<file path="config.mk">
export PLATFORM = ihp-sg13g2
export DESIGN_NAME = fetch_unit_flat
export DESIGN_NICKNAME = d
export VERILOG_FILES = /design/src/rtl/tru_pkg.sv /design/src/rtl/fetch_unit_if.sv /design/src/rtl/fetch_hold_buf.sv /design/src/rtl/fetch_unit.sv /design/src/flat_wrapper.sv
export SDC_FILE = /design/constraint.sdc
export NUM_CORES = 1
export LEC_CHECK = 0
export ABC_AREA = 1
export BUFFER_PORTS_ARGS = -buffer_cell sg13g2_buf_2
export CAP_MARGIN = 10
export CELL_PAD_IN_SITES_DETAIL_PLACEMENT = 1
export CELL_PAD_IN_SITES_GLOBAL_PLACEMENT = 1
export CORE_ASPECT_RATIO = 1.75
export CORE_MARGIN = 20
export CORE_UTILIZATION = 35
export CTS_CLUSTER_DIAMETER = 50
export DETAILED_ROUTE_END_ITERATION = 10
export MAX_ROUTING_LAYER = Metal4
export PLACE_DENSITY_LB_ADDON = 0.25
export SYNTH_ARGS = -nofsm -noshare
export SYNTH_HDL_FRONTEND = slang
export SYNTH_SLANG_ARGS = --single-unit
</file>
<file path="constraint.sdc">
create_clock -name clk -period 3.92 [get_ports clk]
set_input_delay 0.784 -clock clk [delete_from_list [all_inputs] [get_ports clk]]
set_output_delay 0.784 -clock clk [all_outputs]
set_load 0.005 [all_outputs]
</file>
<file path="src/rtl/tru_pkg.sv">
// Shared types and constants for the instruction-fetch stage.
package tru_pkg;

  localparam int XLEN = 32;
  localparam logic [31:0] NOP_INSTR = 32'h0000_0013;
  localparam logic [31:0] PC_STEP = 32'd4;

  typedef enum logic [1:0] {
    REQ,
    WAIT,
    HOLD,
    DISCARD
  } fetch_state_t;

endpackage

</file>
<file path="src/rtl/fetch_unit_if.sv">
// Instruction-memory port: valid/ready request channel and valid-only response channel.
interface fetch_unit_if #(
  parameter int XLEN = 32
);

  logic            req_valid;
  logic            req_ready;
  logic [XLEN-1:0] req_addr;
  logic            resp_valid;
  logic [XLEN-1:0] resp_data;

  modport master (
    output req_valid,
    output req_addr,
    input  req_ready,
    input  resp_valid,
    input  resp_data
  );

  modport slave (
    input  req_valid,
    input  req_addr,
    output req_ready,
    output resp_valid,
    output resp_data
  );

endinterface

</file>
<file path="src/rtl/fetch_hold_buf.sv">
// One-entry {pc, instr} buffer that parks a response arriving while decode is stalled.
module fetch_hold_buf #(
  parameter int XLEN = 32
) (
  input  logic            clk,
  input  logic            rst,
  input  logic            load,
  input  logic            clear,
  input  logic [XLEN-1:0] pc_in,
  input  logic [XLEN-1:0] instr_in,
  output logic            full,
  output logic [XLEN-1:0] pc,
  output logic [XLEN-1:0] instr
);

  logic            full_reg;
  logic [XLEN-1:0] pc_reg;
  logic [XLEN-1:0] instr_reg;

  always_ff @(posedge clk) begin
    if (rst) begin
      full_reg  <= 1'b0;
      pc_reg    <= '0;
      instr_reg <= '0;
    end else if (clear) begin
      full_reg <= 1'b0;
    end else if (load) begin
      full_reg  <= 1'b1;
      pc_reg    <= pc_in;
      instr_reg <= instr_in;
    end
  end

  assign full  = full_reg;
  assign pc    = pc_reg;
  assign instr = instr_reg;

endmodule

</file>
<file path="src/rtl/fetch_unit.sv">
// Fetch stage with a single outstanding imem request, stall buffering, stale-response
// discard after redirect, and the IF/ID pipeline register.
module fetch_unit #(
  parameter int              XLEN     = 32,
  parameter logic [XLEN-1:0] RESET_PC = '0
) (
  input  logic            clk,
  input  logic            rst,
  input  logic            stall_if,
  input  logic            stall_id,
  input  logic            flush_if,
  input  logic            redirect_valid,
  input  logic [XLEN-1:0] redirect_pc,
  fetch_unit_if.master    imem,
  output logic            id_valid,
  output logic [XLEN-1:0] id_pc,
  output logic [XLEN-1:0] id_instr
);

  import tru_pkg::*;

  fetch_state_t    state_reg, state_next;
  logic [XLEN-1:0] pc_reg, pc_next;
  logic [XLEN-1:0] redirect_target;
  logic [XLEN-1:0] pc_inc;
  logic            stall;
  logic            accept;
  logic            deliver;
  logic [XLEN-1:0] deliver_pc, deliver_instr;
  logic            buf_load, buf_clear, buf_full;
  logic [XLEN-1:0] buf_pc, buf_instr;
  logic            id_valid_reg;
  logic [XLEN-1:0] id_pc_reg, id_instr_reg;

  assign stall           = stall_if | stall_id;
  assign redirect_target = {redirect_pc[XLEN-1:2], 2'b00};
  assign pc_inc          = pc_reg + XLEN'(PC_STEP);

  assign imem.req_valid = (state_reg == REQ) && !rst;
  assign imem.req_addr  = pc_reg;
  assign accept         = imem.req_valid && imem.req_ready;

  fetch_hold_buf #(.XLEN(XLEN)) u_hold_buf (
    .clk      (clk),
    .rst      (rst),
    .load     (buf_load),
    .clear    (buf_clear),
    .pc_in    (pc_reg),
    .instr_in (imem.resp_data),
    .full     (buf_full),
    .pc       (buf_pc),
    .instr    (buf_instr)
  );

  always_ff @(posedge clk) begin
    if (rst) begin
      state_reg <= REQ;
      pc_reg    <= RESET_PC;
    end else begin
      state_reg <= state_next;
      pc_reg    <= pc_next;
    end
  end

  always_comb begin
    state_next    = state_reg;
    pc_next       = pc_reg;
    deliver       = 1'b0;
    deliver_pc    = pc_reg;
    deliver_instr = imem.resp_data;
    buf_load      = 1'b0;
    buf_clear     = 1'b0;
    case (state_reg)
      REQ: begin
        if (redirect_valid) begin
          pc_next    = redirect_target;
          state_next = accept ? DISCARD : REQ;
        end else if (accept) begin
          state_next = WAIT;
        end
      end
      WAIT: begin
        if (imem.resp_valid) begin
          if (redirect_valid) begin
            pc_next    = redirect_target;
            state_next = REQ;
          end else if (stall) begin
            buf_load   = 1'b1;
            state_next = HOLD;
          end else begin
            deliver    = 1'b1;
            pc_next    = pc_inc;
            state_next = REQ;
          end
        end else if (redirect_valid) begin
          // The request is still in flight; its response must be swallowed.
          pc_next    = redirect_target;
          state_next = DISCARD;
        end
      end
      HOLD: begin
        if (redirect_valid) begin
          buf_clear  = 1'b1;
          pc_next    = redirect_target;
          state_next = REQ;
        end else if (!stall) begin
          deliver       = 1'b1;
          deliver_pc    = buf_pc;
          deliver_instr = buf_instr;
          buf_clear     = 1'b1;
          pc_next       = pc_inc;
          state_next    = REQ;
        end
      end
      DISCARD: begin
        // A redirect coinciding with the stale response still retires that response.
        if (redirect_valid) begin
          pc_next = redirect_target;
        end
        if (imem.resp_valid) begin
          state_next = REQ;
        end
      end
      default: state_next = REQ;
    endcase
  end

  always_ff @(posedge clk) begin
    if (rst) begin
      id_valid_reg <= 1'b0;
      id_pc_reg    <= '0;
      id_instr_reg <= XLEN'(NOP_INSTR);
    end else if (flush_if) begin
      id_valid_reg <= 1'b0;
    end else if (stall_id) begin
      id_valid_reg <= id_valid_reg;
    end else if (deliver) begin
      id_valid_reg <= 1'b1;
      id_pc_reg    <= deliver_pc;
      id_instr_reg <= deliver_instr;
    end else begin
      id_valid_reg <= 1'b0;
    end
  end

  assign id_valid = id_valid_reg;
  assign id_pc    = id_pc_reg;
  assign id_instr = id_instr_reg;

  always_ff @(posedge clk) begin
    if (!rst) begin
      assert (!(stall_id && flush_if))
        else $error("fetch_unit: stall_id and flush_if asserted together");
      assert (!(imem.resp_valid && (state_reg == REQ || state_reg == HOLD)))
        else $error("fetch_unit: response with no request outstanding");
      assert (!(state_reg == HOLD && !buf_full))
        else $error("fetch_unit: HOLD state with empty hold buffer");
    end
  end

endmodule

</file>
<file path="src/flat_wrapper.sv">
// flat-port wrapper written by rule: the top's interface ports become plain ports
module fetch_unit_flat import tru_pkg::*;
#(
  parameter int              XLEN     = 32,
  parameter logic [XLEN-1:0] RESET_PC = '0
)
  (clk, rst, stall_if, stall_id, flush_if, redirect_valid, redirect_pc, id_valid, id_pc, id_instr, imem_req_valid, imem_req_addr, imem_req_ready, imem_resp_valid, imem_resp_data);
  fetch_unit_if #(.XLEN(XLEN)) imem_i ();
  input  logic clk;
  input  logic rst;
  input  logic stall_if;
  input  logic stall_id;
  input  logic flush_if;
  input  logic redirect_valid;
  input  logic [XLEN-1:0] redirect_pc;
  output logic id_valid;
  output logic [XLEN-1:0] id_pc;
  output logic [XLEN-1:0] id_instr;
  output wire logic [$bits(imem_i.req_valid)-1:0] imem_req_valid;
  output wire logic [$bits(imem_i.req_addr)-1:0] imem_req_addr;
  input wire logic [$bits(imem_i.req_ready)-1:0] imem_req_ready;
  input wire logic [$bits(imem_i.resp_valid)-1:0] imem_resp_valid;
  input wire logic [$bits(imem_i.resp_data)-1:0] imem_resp_data;
  assign imem_req_valid = imem_i.req_valid;
  assign imem_req_addr = imem_i.req_addr;
  assign imem_i.req_ready = imem_req_ready;
  assign imem_i.resp_valid = imem_resp_valid;
  assign imem_i.resp_data = imem_resp_data;
  fetch_unit #(.XLEN(XLEN), .RESET_PC(RESET_PC)) u_core (.clk(clk), .rst(rst), .stall_if(stall_if), .stall_id(stall_id), .flush_if(flush_if), .redirect_valid(redirect_valid), .redirect_pc(redirect_pc), .imem(imem_i), .id_valid(id_valid), .id_pc(id_pc), .id_instr(id_instr));
endmodule
</file>
<file path="ihp-sg13g2_excerpts/config.mk">
# From ihp-sg13g2/config.mk (excerpt)
# A value set with ?= is a default, which the design's own settings replace.
export DONT_USE_CELLS += \
sg13g2_lgcp_1 \
sg13g2_sighold \
sg13g2_slgcp_1 \
sg13g2_dfrbp_2
export IO_PLACER_V ?= Metal2
export IO_PLACER_H ?= Metal3
export CORE_MARGIN ?= 17.5
export PLACE_DENSITY ?= 0.65
export MIN_ROUTING_LAYER    ?= Metal2
export MAX_ROUTING_LAYER    ?= Metal5
</file>
<file path="ihp-sg13g2_excerpts/tech.lef">
# From ihp-sg13g2/lef/sg13g2_tech.lef (excerpt)
LAYER Metal1
  TYPE ROUTING ;
  DIRECTION HORIZONTAL ;
  PITCH 0.42 ;
  WIDTH 0.16 ;
END Metal1
LAYER Metal2
  TYPE ROUTING ;
  DIRECTION VERTICAL ;
  PITCH 0.48 ;
  WIDTH 0.20 ;
END Metal2
LAYER Metal3
  TYPE ROUTING ;
  DIRECTION HORIZONTAL ;
  PITCH 0.42 ;
  WIDTH 0.20 ;
END Metal3
LAYER Metal4
  TYPE ROUTING ;
  DIRECTION VERTICAL ;
  PITCH 0.48 ;
  WIDTH 0.20 ;
END Metal4
LAYER Metal5
  TYPE ROUTING ;
  DIRECTION HORIZONTAL ;
  PITCH 0.42 ;
  WIDTH 0.20 ;
END Metal5
# From ihp-sg13g2/lef/sg13g2_stdcell.lef (excerpt)
SITE CoreSite
  CLASS CORE ;
  SIZE 0.48 BY 3.78 ;
END CoreSite
</file>
<file path="ihp-sg13g2_excerpts/setRC.tcl">
# From ihp-sg13g2/setRC.tcl (excerpt)
# Resistance in kohm and capacitance in pF, per um of wire. Final timing uses extracted values instead.
set_layer_rc -layer Metal2 -resistance 2.53519E-03 -capacitance 1.69121E-04
set_layer_rc -layer Metal3 -resistance 1.54329E-03 -capacitance 1.82832E-04
set_layer_rc -layer Metal4 -resistance 6.31424E-04 -capacitance 1.66454E-04
set_layer_rc -layer Metal5 -resistance 6.84051E-04 -capacitance 8.57431E-05
set_wire_rc -signal -resistance 2.07259E-03 -capacitance 1.73072E-04
set_wire_rc -clock -resistance 2.48603E-03 -capacitance 1.44812E-04
</file>
<file path="ihp-sg13g2_excerpts/cells.lib">
/* Excerpt of the cell library that the flow read, with its values unchanged. Cells: for some kinds
   of gate, the type with the most total area after synthesis of run 1. Some cells of the worst
   setup path after synthesis of run 1 are included. Delay tables are given for some arcs of that
   path. The other tables are samples, cut to their first index points. Everything else is left out.
   */
/* ihp-sg13g2/lib/sg13g2_stdcell_typ_1p20V_25C.lib */
library (sg13g2_stdcell_typ_1p20V_25C) {
  delay_model : table_lookup;
  capacitive_load_unit (1,pf);
  leakage_power_unit : "1pW";
  time_unit : "1ns";
  voltage_unit : "1V";
  nom_temperature : 25;
  nom_voltage : 1.2;
  operating_conditions (sg13g2_stdcell_typ_1p20V_25C) {
    process : 1;
    temperature : 25;
    voltage : 1.2;
  }
  power_lut_template (POWER_7x7ds1) {
    variable_1 : input_transition_time;
    variable_2 : total_output_net_capacitance;
  }
  lu_table_template (TIMING_DELAY_7x7ds1) {
    variable_1 : input_net_transition;
    variable_2 : total_output_net_capacitance;
  }
  power_lut_template (passive_POWER_7x1ds1) {
    variable_1 : input_transition_time;
  }
  cell (sg13g2_a21oi_1) {
    area : 9.072;
    cell_leakage_power : 114.477;
    pin (Y) {
      direction : "output";
      function : "!((A1*A2)+B1)";
      max_capacitance : 0.3;
      internal_power () {
        related_pin : "B1";
        rise_power (POWER_7x7ds1) {
          index_1 ("0.0186, 0.0966, 0.174");
          index_2 ("0.001, 0.0234, 0.039");
          values ( \
            "0.00220478, 0.00264468, 0.0026041", \
            "0.00214634, 0.00240001, 0.00244723", \
            "0.00229774, 0.00232475, 0.00238325" \
          );
        }
      }
    }
    pin (A1) {
      direction : "input";
      capacitance : 0.00301392;
    }
    pin (A2) {
      direction : "input";
      capacitance : 0.00304949;
    }
    pin (B1) {
      direction : "input";
      capacitance : 0.00287829;
    }
  }
  cell (sg13g2_a21oi_2) {
    area : 14.5152;
    pin (Y) {
      direction : "output";
      function : "!((A1*A2)+B1)";
      max_capacitance : 0.6;
      timing () {
        related_pin : "A1";
        timing_sense : negative_unate;
        timing_type : combinational;
        cell_rise (TIMING_DELAY_7x7ds1) {
          index_1 ("0.0186, 0.0966, 0.174, 0.3294, 0.6408, 1.263, 2.5074");
          index_2 ("0.001, 0.0468, 0.078, 0.1296, 0.216, 0.36, 0.6");
          values ( \
            "0.0426892, 0.17852, 0.269002, 0.418546, 0.668609, 1.08553, 1.78121", \
            "0.0672979, 0.210893, 0.301835, 0.45173, 0.702437, 1.11971, 1.81559", \
            "0.0802396, 0.238021, 0.330107, 0.480263, 0.7311, 1.14825, 1.84389", \
            "0.0951889, 0.285704, 0.384, 0.537452, 0.789222, 1.20678, 1.90207", \
            "0.110399, 0.361723, 0.476112, 0.64425, 0.905577, 1.32634, 2.02224", \
            "0.124845, 0.46811, 0.612654, 0.813549, 1.10723, 1.55231, 2.25791", \
            "0.1438, 0.608124, 0.804323, 1.06648, 1.4228, 1.93615, 2.69882" \
          );
        }
      }
    }
    pin (A1) {
      direction : "input";
      capacitance : 0.00581304;
    }
    pin (A2) {
      direction : "input";
      capacitance : 0.00608028;
    }
    pin (B1) {
      direction : "input";
      capacitance : 0.00564011;
    }
  }
  cell (sg13g2_dfrbpq_1) {
    area : 48.9888;
    cell_leakage_power : 510.516;
    pin (Q) {
      direction : "output";
      function : "IQ";
      max_capacitance : 0.3;
    }
    pin (CLK) {
      direction : "input";
      capacitance : 0.00276968;
      internal_power () {
        rise_power (passive_POWER_7x1ds1) {
          index_1 ("0.0186, 0.0966");
          values ( \
            "0.0110468, 0.0106605" \
          );
        }
      }
    }
    pin (D) {
      direction : "input";
      capacitance : 0.00141962;
    }
    pin (RESET_B) {
      direction : "input";
      capacitance : 0.00508666;
    }
    ff (IQ,IQN) {
      clear : "RESET_B'";
      clocked_on : "CLK";
      next_state : "D";
    }
  }
  cell (sg13g2_inv_1) {
    area : 5.4432;
    cell_leakage_power : 63.0032;
    pin (Y) {
      direction : "output";
      function : "!(A)";
      max_capacitance : 0.3;
    }
    pin (A) {
      direction : "input";
      capacitance : 0.00286745;
    }
  }
  cell (sg13g2_nand3_1) {
    area : 9.072;
    pin (Y) {
      direction : "output";
      function : "!(A*B*C)";
      max_capacitance : 0.3;
      timing () {
        related_pin : "C";
        timing_sense : negative_unate;
        timing_type : combinational;
        cell_fall (TIMING_DELAY_7x7ds1) {
          index_1 ("0.0186, 0.0966, 0.174, 0.3294, 0.6408, 1.263, 2.5074");
          index_2 ("0.001, 0.0234, 0.039, 0.0648, 0.108, 0.18, 0.3");
          values ( \
            "0.0571511, 0.192513, 0.285443, 0.439264, 0.696317, 1.12471, 1.839", \
            "0.0828929, 0.223763, 0.317191, 0.471129, 0.728545, 1.15743, 1.87152", \
            "0.099889, 0.250183, 0.344842, 0.499122, 0.756678, 1.18554, 1.8998", \
            "0.123249, 0.295429, 0.395541, 0.55316, 0.811579, 1.24064, 1.95658", \
            "0.153729, 0.37037, 0.482429, 0.65214, 0.919915, 1.35218, 2.06685", \
            "0.191117, 0.4857, 0.621321, 0.817591, 1.11162, 1.56554, 2.29138", \
            "0.248953, 0.650458, 0.832689, 1.07665, 1.42319, 1.93123, 2.70611" \
          );
        }
      }
    }
    pin (A) {
      direction : "input";
      capacitance : 0.00287977;
    }
    pin (B) {
      direction : "input";
      capacitance : 0.00300949;
    }
    pin (C) {
      direction : "input";
      capacitance : 0.00297917;
    }
  }
  cell (sg13g2_nor2_1) {
    area : 7.2576;
    cell_leakage_power : 82.9235;
    pin (Y) {
      direction : "output";
      function : "!(A+B)";
      max_capacitance : 0.3;
    }
    pin (A) {
      direction : "input";
      capacitance : 0.00304068;
    }
    pin (B) {
      direction : "input";
      capacitance : 0.00291906;
    }
  }
  cell (sg13g2_nor2_2) {
    area : 10.8864;
    pin (Y) {
      direction : "output";
      function : "!(A+B)";
      max_capacitance : 0.3;
      timing () {
        related_pin : "B";
        timing_sense : negative_unate;
        timing_type : combinational;
        cell_rise (TIMING_DELAY_7x7ds1) {
          index_1 ("0.0186, 0.0966, 0.174, 0.3294, 0.6408, 1.263, 2.5074");
          index_2 ("0.001, 0.0234, 0.039, 0.0648, 0.108, 0.18, 0.3");
          values ( \
            "0.0310609, 0.0993172, 0.144975, 0.219761, 0.344584, 0.552478, 0.899323", \
            "0.0515849, 0.133242, 0.179925, 0.255235, 0.380412, 0.588677, 0.935714", \
            "0.062146, 0.161613, 0.212425, 0.289809, 0.415365, 0.623506, 0.970105", \
            "0.0767924, 0.204997, 0.266687, 0.354271, 0.486423, 0.696637, 1.04305", \
            "0.0960221, 0.26652, 0.346924, 0.456857, 0.612191, 0.839146, 1.19266", \
            "0.121341, 0.34647, 0.454533, 0.599503, 0.797765, 1.07213, 1.46405", \
            "0.153764, 0.45101, 0.594452, 0.790402, 1.05603, 1.41106, 1.90204" \
          );
        }
      }
    }
    pin (A) {
      direction : "input";
      capacitance : 0.00580332;
    }
    pin (B) {
      direction : "input";
      capacitance : 0.00560432;
    }
  }
  cell (sg13g2_o21ai_1) {
    area : 9.072;
    cell_leakage_power : 126.64;
    pin (Y) {
      direction : "output";
      function : "!((A1+A2)*B1)";
      max_capacitance : 0.3;
    }
    pin (A1) {
      direction : "input";
      capacitance : 0.00337155;
    }
    pin (A2) {
      direction : "input";
      capacitance : 0.0033406;
    }
    pin (B1) {
      direction : "input";
      capacitance : 0.00320963;
    }
  }
}
</file>
Cells and area after synthesis of run 1, for the excerpt's cell types

Instances and area:

| cell                          | number | total area (um2) |
|---|---|---|
| dfrbpq_1                      | 163    | 7985.2 |
| a21oi_1                       | 222    | 2014.0 |
| o21ai_1                       | 159    | 1442.4 |
| nor2_1                        | 82     | 595.1 |
| inv_1                         | 98     | 533.4 |
| nand3_1                       | 24     | 217.7 |
| nor2_2                        | 4      | 43.5 |
| a21oi_2                       | 1      | 14.5 |
| types not in the excerpt (22) | 203    | 1844.9 |
| all cells                     | 956    | 14690.9 |

Slew, load and delay along the worst setup path after synthesis of run 1

OpenSTA, ideal clock, no wires.

Path type: input-to-reg
Arrival at the input port: 0.7840 ns

Arc by arc:

| cell     | timing arc | edges        | slew at the input (ns) | load capacitance (pF) | cell delay (ns) |
|---|---|---|---|---|---|
| nor2_2   | A -> Y     | fall -> rise | 0.0000                 | 0.0087                | 0.0561 |
| nand2_2  | A -> Y     | rise -> fall | 0.0514                 | 0.0167                | 0.0740 |
| inv_4    | A -> Y     | fall -> rise | 0.0670                 | 0.0092                | 0.0331 |
| nand3_1  | C -> Y     | rise -> fall | 0.0258                 | 0.0081                | 0.1028 |
| nor3_2   | C -> Y     | fall -> rise | 0.1018                 | 0.0088                | 0.1068 |
| nand3_1  | A -> Y     | rise -> fall | 0.1023                 | 0.0137                | 0.1552 |
| nor2_2   | B -> Y     | fall -> rise | 0.1430                 | 0.0154                | 0.1173 |
| nand3_1  | A -> Y     | rise -> fall | 0.0998                 | 0.0051                | 0.0970 |
| nand2b_1 | A_N -> Y   | fall -> fall | 0.0788                 | 0.0055                | 0.1069 |
| nand2_2  | A -> Y     | fall -> rise | 0.0495                 | 0.0057                | 0.0355 |
| nand2_2  | A -> Y     | rise -> fall | 0.0311                 | 0.0059                | 0.0422 |
| a21oi_2  | A1 -> Y    | fall -> rise | 0.0324                 | 0.0014                | 0.0483 |

Data arrival time: 1.7592 ns
Data required time: 3.7956 ns
Setup slack: 2.0365 ns

==> results of run 1 <==
-- synthesized netlist by cell type (6+ instances only) --
master    count  share of area, %
a21oi_1     222                14
a22oi_1       9              0.66
buf_1        54               2.7
buf_2        14              0.86
dfrbpq_1    163                54
inv_1        98               3.6
nand2_1      58               2.9
nand3_1      24               1.5
nor2_1       82               4.1
nor2b_1       6              0.37
nor3_1       16              0.99
o21ai_1     159               9.8
-- stage by stage --
step	hold WS (ns)	power, mW	area (sq um)	util (%)	worst slack [ns]
after global routing	0.3012	4.600	19040	46.55	1.380
after floorplan	0.2693	2.571	15870	-	2.036
after global placement	0.2785	2.695	17520	42.84	1.202
final	0.2877	4.448	19040	46.55	1.637
after detailed placement	0.2846	2.702	17520	42.84	1.158
after CTS	0.2922	4.481	19040	46.55	1.559
-- area by class of cell --
class | count | area, sq um
repair buffers | 267 | 2241
inverters | 103 | 584.2
flip-flops and latches | 163 | 7985
multi-input cells | 618 | 5525
tie cells | 163 | 1183
clock buffers | 49 | 1504
fillers | 2928 | 21860
clock inverters | 3 | 16.33
-- how the worst max path moves through the flow --
stage                               start                                  end  slack (ns)  depth (start not counted)
after global placement    imem_resp_valid        u_core.id_pc[13]$_SDFFE_PP0P_        1.20                         11
final                     imem_resp_valid        u_core.id_pc[13]$_SDFFE_PP0P_        1.64                         11
after global routing      imem_resp_valid        u_core.id_pc[13]$_SDFFE_PP0P_        1.38                         11
after floorplan                  stall_id  u_core.imem.req_addr[28]$_SDFF_PP0_        2.04                         12
after detailed placement  imem_resp_valid        u_core.id_pc[13]$_SDFFE_PP0P_        1.16                         11
after CTS                 imem_resp_valid        u_core.id_pc[13]$_SDFFE_PP0P_        1.56                         11
-- cell families after synthesis --
| family | after synthesis |
|---|---|
| xor gates and xnor gates | 6 |
| AOI/OAI and AO/OA | 397 |
| other | 1 |
| DFF | 163 |
| and+or+nand+nor | 214 |
| muxes | 1 |
| buffers and inverters | 174 |
-- tightest hold or removal path: stages (launching register included) --
cell and delay (ns):
dfrbpq_1 0.16, inv_1 0.04, a21oi_1 0.05
-- per-layer routing --
metal   track usage, %  share of wire (%)
Metal2           20.03                 58
Metal3           11.61                 42
Metal4               0               0.19
Metal5               -                  0
-- power by group through the flow --
stage          combinational, mW  sequential, mW  clock [mW]
3_5_place_dp               0.293            2.41           0
5_1_grt                    0.335            2.39        1.87
3_3_place_gp               0.288            2.41           0
4_1_cts                    0.296            2.39        1.80
6_report                   0.292            2.39        1.77
2_1_floorplan              0.177            2.39           0
==> impl_metrics.yaml, run 1 <==
status:
  run_status: "finished, violations left"
  violations: "max-fanout violations"
drt:
  drt-metal2-wl_um: 20000
  detail_route.vias_per_cell: 5.299
  wl_metal4_um: 67
  first_iter_violations: 236
  remaining_drc_errors: 0
  vias: 7238
  wl_um: 34650
  wl_metal3_um: 14580
  firstDrtPassIters: 4
  wl_per_cell_um: 25.37
  final_antenna_net_count: 0
synth:
  syn-mean-instance-area_sq_um: 15.37
  synth_comb_area_leader: "compound AO/OA/AOI/OAI gates"
  yosys.area_share.simple_pct: 12.03
  synth_compound_gate_area_share_pct: 24.86
  ys_seq_area_share_pct: 54.35
  yosys_warnings: 1
  synthFlopType: "dfrbpq_1"
  synth_area_sq_um: 14690
  synthMuxAreaShare_pct: 0.1235
  synth_xor_area_share_pct: 0.5928
  ys_ff_latch: 163
  yosysUniqueCellTypes: 30
  synth_cells: 956
power:
  p_clk_share_pct: 39.7
  p_sw_mw: 0.7820
  sequentialPowerShare_pct: 53.7
  p_leak_nw: 1340
  p_per_area_nw_per_um2: 233.7
  p_comb_share_pct: 6.6
  p_int_mw: 3.665
  switching_share_pct: 17.58
  irDropWorstVdd_mv: 2.906
critical_path:
  critPathLaunchType: "input port"
  path_buf_inv: 5
  crit_top_cell: "buf_1"
  worstSetupEndpointType: "flop"
  path_cells: "buf_2 -> and3_1 -> nor2_2 -> inv_1 -> nand2_1 -> nor2_1 -> buf_1 -> buf_1 -> buf_1 -> o21ai_1 -> a21oi_1"
  worstPathMaxFanout: 8
  worst-r2r-setup-slack_ns: 1.78
  r2r_cells: 11
  worstPathRequired_ns: 4.17
  worstPathArrival_ns: 2.53
  crit_path_max_incr_delay_ns: 0.35
  r2r-end: "u_core.id_pc[13]$_SDFFE_PP0P_"
  crit_slowest_cell: "nor2_1"
  crit_family: "buffers and inverters"
  reg2reg_from: "u_core.state_reg[1]$_SDFFE_PP0P_"
  worstSetupPathType: "in2reg"
place:
  post-dp-hpwl_um: 27660
  portBuffers: 167
  dpl.cell_count: 1314
  gp_congestion: 0.6618
floorplan:
  num_tap_cells: 0
  die_h_um: 311.0
  core_area_sq_um: 40900
  die_x_um: 194.9
  ios: 170
  die-area_sq_um: 60610
  row_count: 70
  start_util_pct: 35.92
sta:
  skew_ns: 0.004564
  slew_viol_final: 0
  tns_ns: 0
  max_slew_margin_pct: 79.40
  setup_viol: 0
  fin_crit_sh_pct: 58.23
  rsz0062_at_grt: "no"
  fin_crit_ns: 2.283
  tightestPinTransition_ns: 0.5165
  fanout_violations: 1
  hold_viol_final: 0
  fmax_mhz: 438.1
clock_tree:
  cts_htree_levels: 5
  clkTransAtPathRegs_ns: 0.03
  clockBufferDepth: 3
  cts_root_buf: "buf_8"
  cts_setup_buffers: 0
  cts_sinks: 163
  cts_made_buffers: 49
  cts_tree: "built"
  cts_resized: 0
  cts_hold_buf: 0
  clk_latency_ns: 0.38
grt:
  grt_max_degree: 17
  grt_overflow: 0
  grt_pass1_wl_um: 53390
  grt_pass1_vias: 7887
  antenna_found_initial: 0
  grt.total_usage_pct: 10.64
worst_hold_path:
  hp-class: "reg2reg"
  holdPathStages: 2
  whs_endpoint: "u_core.u_hold_buf.instr[27]$_SDFFE_PP0P_"
  min_from: "u_core.u_hold_buf.instr[27]$_SDFFE_PP0P_"
finish:
  layout-drive-gt1-share_pct: 17.13
  layout_common_cells: "222 x a21oi_1, 167 x buf_2, 163 x dfrbpq_1, 163 x tiehi, 159 x o21ai_1"
  area_growth_pct: 29.59
  antenna_cells: 0
  final_common_cell: "a21oi_1"
  nets: 1437
  final_cell_count_no_fill: 1366
flow_run:
  maxCapViolCount: 0
(Power assumes the default switching activity.)
==> run 2, diff against run 1 <==
--- a/config.mk
+++ b/config.mk
@@ -5,7 +5,7 @@
 export SDC_FILE = /design/constraint.sdc
 export NUM_CORES = 1
 export LEC_CHECK = 0
-export ABC_AREA = 1
+export ABC_AREA = 0
 export BUFFER_PORTS_ARGS = -buffer_cell sg13g2_buf_2
 export CAP_MARGIN = 10
 export CELL_PAD_IN_SITES_DETAIL_PLACEMENT = 1
==> constraint.sdc (replaced) <==
create_clock -name clk -period 2.2 [get_ports clk]
set_input_delay 0.44 -clock clk [delete_from_list [all_inputs] [get_ports clk]]
set_output_delay 0.44 -clock clk [all_outputs]
set_load 0.005 [all_outputs]
==> run 2 against run 1 <==
  * Clock power grew 79%
  * Sequential share of layout area shrank 0.83 points
  * Synthesized cell count shrank 5.1%
  * The run still ends with max-fanout violations unresolved
  * Sequential power grew 74%
  * Worst hold slack lost 0.071 ns
  * Register-to-register slack lost 1.1 ns
  * Die area grew 1.9%
  * Combinational power grew 41%
  * Total power grew 74%
  * Highest routed layer unchanged
  * Final cell count shrank 3.4%
  * Largest power group unchanged
  * Critical endpoint is now u_core.imem.req_addr[17]$_SDFF_PP0_
  * Non-clock buffer count grew 18
==> impl_metrics.yaml, run 2 <==
status:
  run_status: "finished, violations left"
  violations: "max-fanout violations"
synth:
  synth_common_cells: "163 x dfrbpq_1, 148 x nand2_1, 140 x nor2_1"
  syn-mean-instance-area_sq_um: 16.57
  synth_most_common_cell: "dfrbpq_1"
  yosys-top-cells-area: "dfrbpq_1 53%, mux2_1 8.6%, nand2_1 7.1%, nor2_1 6.8%, a21oi_1 5.3%"
  synth_area_sq_um: 15030
  synth_top_area_cell: "dfrbpq_1"
  yosys_warnings: 1
  ys_ff_latch: 163
  yosysUniqueCellTypes: 32
  synth_top_area_share_pct: 53.13
  ys_seq_area_share_pct: 53.13
  synthFlopType: "dfrbpq_1"
  synth_cells: 907
drt:
  firstDrtPassIters: 4
  first_iter_violations: 227
  detail_route.vias_per_cell: 5.309
  wl_um: 35450
  final_antenna_net_count: 0
  remaining_drc_errors: 0
  vias: 7003
  wl_per_cell_um: 26.88
sta:
  fin_crit_ns: 1.560
  setup_viol: 0
  hold_viol_final: 0
  fin_crit_sh_pct: 70.91
  skew_ns: 0.01983
  rsz0062_at_grt: "no"
  fanout_violations: 1
  max_slew_margin_pct: 87.81
  slew_viol_final: 0
  tns_ns: 0
  tightestPinTransition_ns: 0.3055
  fmax_mhz: 641.0
place:
  portBuffers: 167
  gp_congestion: 0.6552
  post-dp-hpwl_um: 28110
finish:
  area_growth_pct: 29.24
  nFillCells: 2975
  final_common_cell: "buf_2"
  layout_common_cells: "175 x buf_2, 163 x dfrbpq_1, 163 x tiehi"
  nets: 1390
  layout-drive-gt1-share_pct: 17.82
  utilization_pct: 46.25
  antenna_cells: 0
critical_path:
  crit_top_cell: "buf_1"
  crit_slowest_cell: "nor4_1"
  worstPathMaxFanout: 8
  worstSetupEndpointType: "flop"
  crit_path_max_incr_delay_ns: 0.21
  worstPathRequired_ns: 2.46
  critPathLaunchType: "flop"
  worstSetupPathType: "reg2reg"
  worstPathArrival_ns: 1.82
  path_cells: "buf_1 -> mux2_1 -> buf_1 -> buf_1 -> buf_1 -> nor4_1 -> xnor2_1 -> a21oi_1"
clock_tree:
  cts_made_buffers: 49
  cts_tree: "built"
  clockBufferDepth: 3
  cts_htree_levels: 5
  cts_setup_buffers: 0
  cts_root_buf: "buf_8"
  clkTransAtPathRegs_ns: 0.03
  clk_latency_ns: 0.39
  cts_hold_buf: 0
  cts_resized: 0
  cts_sinks: 163
floorplan:
  start_util_pct: 35.79
  ios: 170
  die_x_um: 196.7
  die-area_sq_um: 61780
  die_h_um: 314.1
  core_area_sq_um: 42000
  num_tap_cells: 0
  row_count: 71
power:
  p_leak_nw: 1385
  p_per_area_nw_per_um2: 397.9
  fin_total_pwr_mw: 7.730
  irDropWorstVdd_mv: 6.682
grt:
  antenna_found_initial: 0
  grt_overflow: 0
  grt_pass1_wl_um: 54070
  grt.total_usage_pct: 10.75
  grt_pass1_vias: 7661
  grt_max_degree: 17
flow_run:
  maxCapViolCount: 0
worst_hold_path:
  hp-class: "in2reg"
[run 2: cell count changes after synthesis, sizes merged, moves of 16 or more]
cell / previous run / this run
a21oi: 223 / 88
buf: 71 / 87
inv: 103 / 13
mux2: 1 / 71
nand2: 62 / 148
nor2: 86 / 140
nor3: 20 / 79
nor4: 3 / 21
o21ai: 159 / 25
[run 2: cell families (layout without fill, tap and decap cells)]
logic type,count (synthesis),after routing,share of synthesized area [%]
xor gates and xnor gates,18,18,1.738
other,1,163,0.04829
and+or+nand+nor,433,433,23.67
AOI/OAI and AO/OA,121,121,7.484
DFF,163,163,53.13
buffers and inverters,100,350,5.360
muxes,71,71,8.571
[run 2: final timing paths]
path | startpoint | end | slack [ns] | cells after the start
worst max register to register | u_core.state_reg[0]$_SDFFE_PP0P_ | u_core.imem.req_addr[17]$_SDFF_PP0_ | 0.64 | 8
worst min register to register | u_core.u_hold_buf.instr[5]$_SDFFE_PP0P_ | u_core.u_hold_buf.instr[5]$_SDFFE_PP0P_ | 0.30 | 2
worst min-delay path | flush_if | u_core.id_valid$_SDFFE_PP0N_ | 0.22 | 2
worst max-delay path | u_core.state_reg[0]$_SDFFE_PP0P_ | u_core.imem.req_addr[17]$_SDFF_PP0_ | 0.64 | 8
[run 2: critical path: cells and delay by family (launching register included)]
kind	cells	cell delay, ns
AO/OA/AOI/OAI	1	0.08
XOR/XNOR	1	0.13
buffers and inverters	4	0.64
flip-flops	1	0.17
multiplexers	1	0.19
AND/OR/NAND/NOR	1	0.21
[run 2: where the power goes]
group | switching [mW] | total, mW | internal, mW
sequential | 0.0565 | 4.16 | 4.10
clock | 0.997 | 3.16 | 2.16
combinational | 0.232 | 0.411 | 0.179
[run 2: final cells by class]
cell class / instances / area, sq um / area share, %
clock inverters: 3 / 16.33 / 0.08406
clock buffers: 49 / 1504 / 7.743
repair buffers: 285 / 2431 / 12.52
inverters: 13 / 72.58 / 0.3736
multi-input cells: 643 / 6232 / 32.08
tie cells: 163 / 1183 / 6.090
flip-flops and latches: 163 / 7985 / 41.11
[run 2: per-layer routing]
layer	share of wire (%)	vias up	track usage, %	wire length [um]
Metal5	0	-	-	0
Metal4	1.7	0	0	603
Metal3	43	69	11.76	15090
Metal2	56	3103	20.21	19760
Metal1	-	3831	-	-
[run 2: stage by stage]
| stage | instances | cell area, sq um | worst slack, ns | hold WS (ns) |
|---|---|---|---|---|
| floorplan | 1069 | 16210 | 0.7355 | 0.2777 |
| global placement | 1267 | 17900 | 0.3296 | 0.2841 |
| detailed placement | 1267 | 17900 | 0.2997 | 0.2901 |
| CTS | 1319 | 19430 | 0.5888 | 0.1898 |
| global route | 1319 | 19430 | 0.4133 | 0.1351 |
| finish | 1319 | 19430 | 0.6399 | 0.2165 |
==> run 3, diff against run 2 <==
--- a/config.mk
+++ b/config.mk
@@ -5,7 +5,7 @@
 export SDC_FILE = /design/constraint.sdc
 export NUM_CORES = 1
 export LEC_CHECK = 0
-export ABC_AREA = 0
+export ABC_AREA = 1
 export BUFFER_PORTS_ARGS = -buffer_cell sg13g2_buf_2
 export CAP_MARGIN = 10
 export CELL_PAD_IN_SITES_DETAIL_PLACEMENT = 1
==> constraint.sdc (replaced) <==
create_clock -name clk -period 1.5 [get_ports clk]
set_input_delay 0.3 -clock clk [delete_from_list [all_inputs] [get_ports clk]]
set_output_delay 0.3 -clock clk [all_outputs]
set_load 0.005 [all_outputs]
==> run 3 against run 2 <==
  * Critical path depth up 5
  * The flow still finishes with violations (max-fanout violations)
  * Clock skew fell by 0.0085 ns
  * Final area grew 5.0%
  * First-iteration DRC count increased by 36%
  * Total power up 52%
  * Worst hold slack got worse by 0.16 ns
  * Final cell count up 12%
  * Sequential power up 50%
  * Die area decreased by 1.9%
  * Routed wire length is 3.3% higher
==> impl_metrics.yaml, run 3 (same netlist as run 1, synthesis figures left out) <==
grt:
  grt.total_usage_pct: 11.21
  grt_overflow: 0
  antenna_found_initial: 0
  grt_pass1_vias: 8295
  grt_pass1_wl_um: 56440
  grt_max_degree: 17
power:
  p_leak_nw: 1252
  sequentialPowerShare_pct: 52.9
  irDropWorstVdd_mv: 4.129
  p_int_mw: 9.672
  p_per_area_nw_per_um2: 576.2
  p_clk_share_pct: 39.3
  p_comb_share_pct: 7.8
  switching_share_pct: 17.72
  p_sw_mw: 2.083
critical_path:
  crit_slowest_cell: "dfrbpq_1"
  path_buf_inv: 4
  worstSetupPathType: "reg2reg"
  crit_path_max_incr_delay_ns: 0.18
  crit_top_cell: "nand3_1"
  worstPathMaxFanout: 3
  worstPathRequired_ns: 1.75
  worstPathArrival_ns: 1.69
  crit_family: "simple AND/OR/NAND/NOR gates"
  worstSetupEndpointType: "flop"
  path_cells: "nand3_1 -> buf_1 -> inv_2 -> nand2_2 -> inv_2 -> buf_2 -> nand4_1 -> nor2_2 -> nand3_1 -> nor3_2 -> nand3_1 -> nand2_1 -> a21oi_1"
  critPathLaunchType: "flop"
place:
  dpl.cell_count: 1412
  gp_congestion: 0.6688
  post-dp-hpwl_um: 29260
  portBuffers: 167
status:
  run_status: "finished, violations left"
  violations: "max-fanout violations"
drt:
  routed.top_layer: "Metal4"
  detail_route.vias_per_cell: 5.241
  remaining_drc_errors: 0
  wl_per_cell_um: 24.90
  wl_metal4_um: 330
  firstDrtPassIters: 5
  vias: 7710
  final_antenna_net_count: 0
  wl_um: 36630
  first_iter_violations: 309
  wl_metal3_um: 14830
  drt-metal2-wl_um: 21470
finish:
  layout_common_cells: "221 x a21oi_1, 201 x buf_2, 163 x dfrbpq_1, 163 x tiehi, 159 x o21ai_1"
  utilization_pct: 49.89
  nFillCells: 2948
  final_cell_count_no_fill: 1471
  layout-drive-gt1-share_pct: 21.48
  area_growth_pct: 38.89
  antenna_cells: 0
  final_common_cell: "a21oi_1"
  nets: 1542
sta:
  fin_hold_ws_ns: 0.05393
  skew_ns: 0.01130
  rsz0062_at_grt: "yes"
  tightestPinTransition_ns: 0.2088
  setup_viol: 0
  max_slew_margin_pct: 91.67
  tns_ns: 0
  fin_crit_ns: 1.438
  fanout_violations: 1
  fin_crit_sh_pct: 95.89
  fmax_mhz: 695.2
  hold_viol_final: 0
  slew_viol_final: 0
clock_tree:
  cts_sinks: 163
  clk_latency_ns: 0.38
  cts_root_buf: "buf_8"
  clockBufferDepth: 3
  cts_hold_buf: 0
  cts_made_buffers: 49
  cts_htree_levels: 5
  clkTransAtPathRegs_ns: 0.03
  cts_tree: "built"
floorplan:
  core_area_sq_um: 40900
  ios: 170
  die_h_um: 311.0
  die-area_sq_um: 60610
  row_count: 70
  die_x_um: 194.9
  num_tap_cells: 0
  start_util_pct: 35.92
worst_hold_path:
  hp-class: "in2reg"
flow_run:
  maxCapViolCount: 0
run 3: worst paths after layout:
path	startpoint	endpoint	slack, ns	cells past startpoint
setup / recovery	u_core.imem.req_addr[5]$_SDFF_PP0_	u_core.imem.req_addr[31]$_SDFF_PP0_	0.06	13
hold / removal	flush_if	u_core.id_valid$_SDFFE_PP0N_	0.05	2
setup reg to reg	u_core.imem.req_addr[5]$_SDFF_PP0_	u_core.imem.req_addr[31]$_SDFF_PP0_	0.06	13
hold reg to reg	u_core.u_hold_buf.pc[6]$_SDFFE_PP0P_	u_core.u_hold_buf.pc[6]$_SDFFE_PP0P_	0.29	2
run 3: timing repair:
action                     in CTS  in global routing
resized for setup               0                  9
setup buffers                   0                  7
setup endpoints to repair       0                 25
run 3: power by group through the flow:
stage	clock network, mW	logic [mW]	registers (mW)
global placement	0	0.901	6.26
finish	4.62	0.919	6.22
CTS	4.71	0.923	6.22
global route	4.91	1.04	6.23
detailed placement	0	0.914	6.27
floorplan	0	0.462	6.26
run 3: layout make-up:
type	instances	area, sq um	area share (%)
multi-input combinational	618	5552	27.21
clock buffer	49	1504	7.372
sequential	163	7985	39.13
tie	163	1183	5.798
clock inverter	3	16.33	0.08003
timing repair buffer	372	3578	17.54
inverter	103	586.1	2.872
run 3: metrics by stage:
| stage | power [mW] | worst slack (ns) | area, sq um |
|---|---|---|---|
| floorplan | 6.718 | 0.1005 | 15870 |
| global placement | 7.163 | -0.1357 | 18780 |
| detailed placement | 7.181 | -0.2209 | 18800 |
| CTS | 11.84 | 0.05608 | 20320 |
| global route | 12.18 | -0.07010 | 20400 |
| finish | 11.76 | 0.06158 | 20400 |
run 3: metal layers:
layer | global-route usage (%) | up-vias
Metal2 | 21.52 | 3400
Metal4 | 0 | 0
Metal1 | - | 4253
Metal3 | 11.91 | 57
Metal5 | - | -
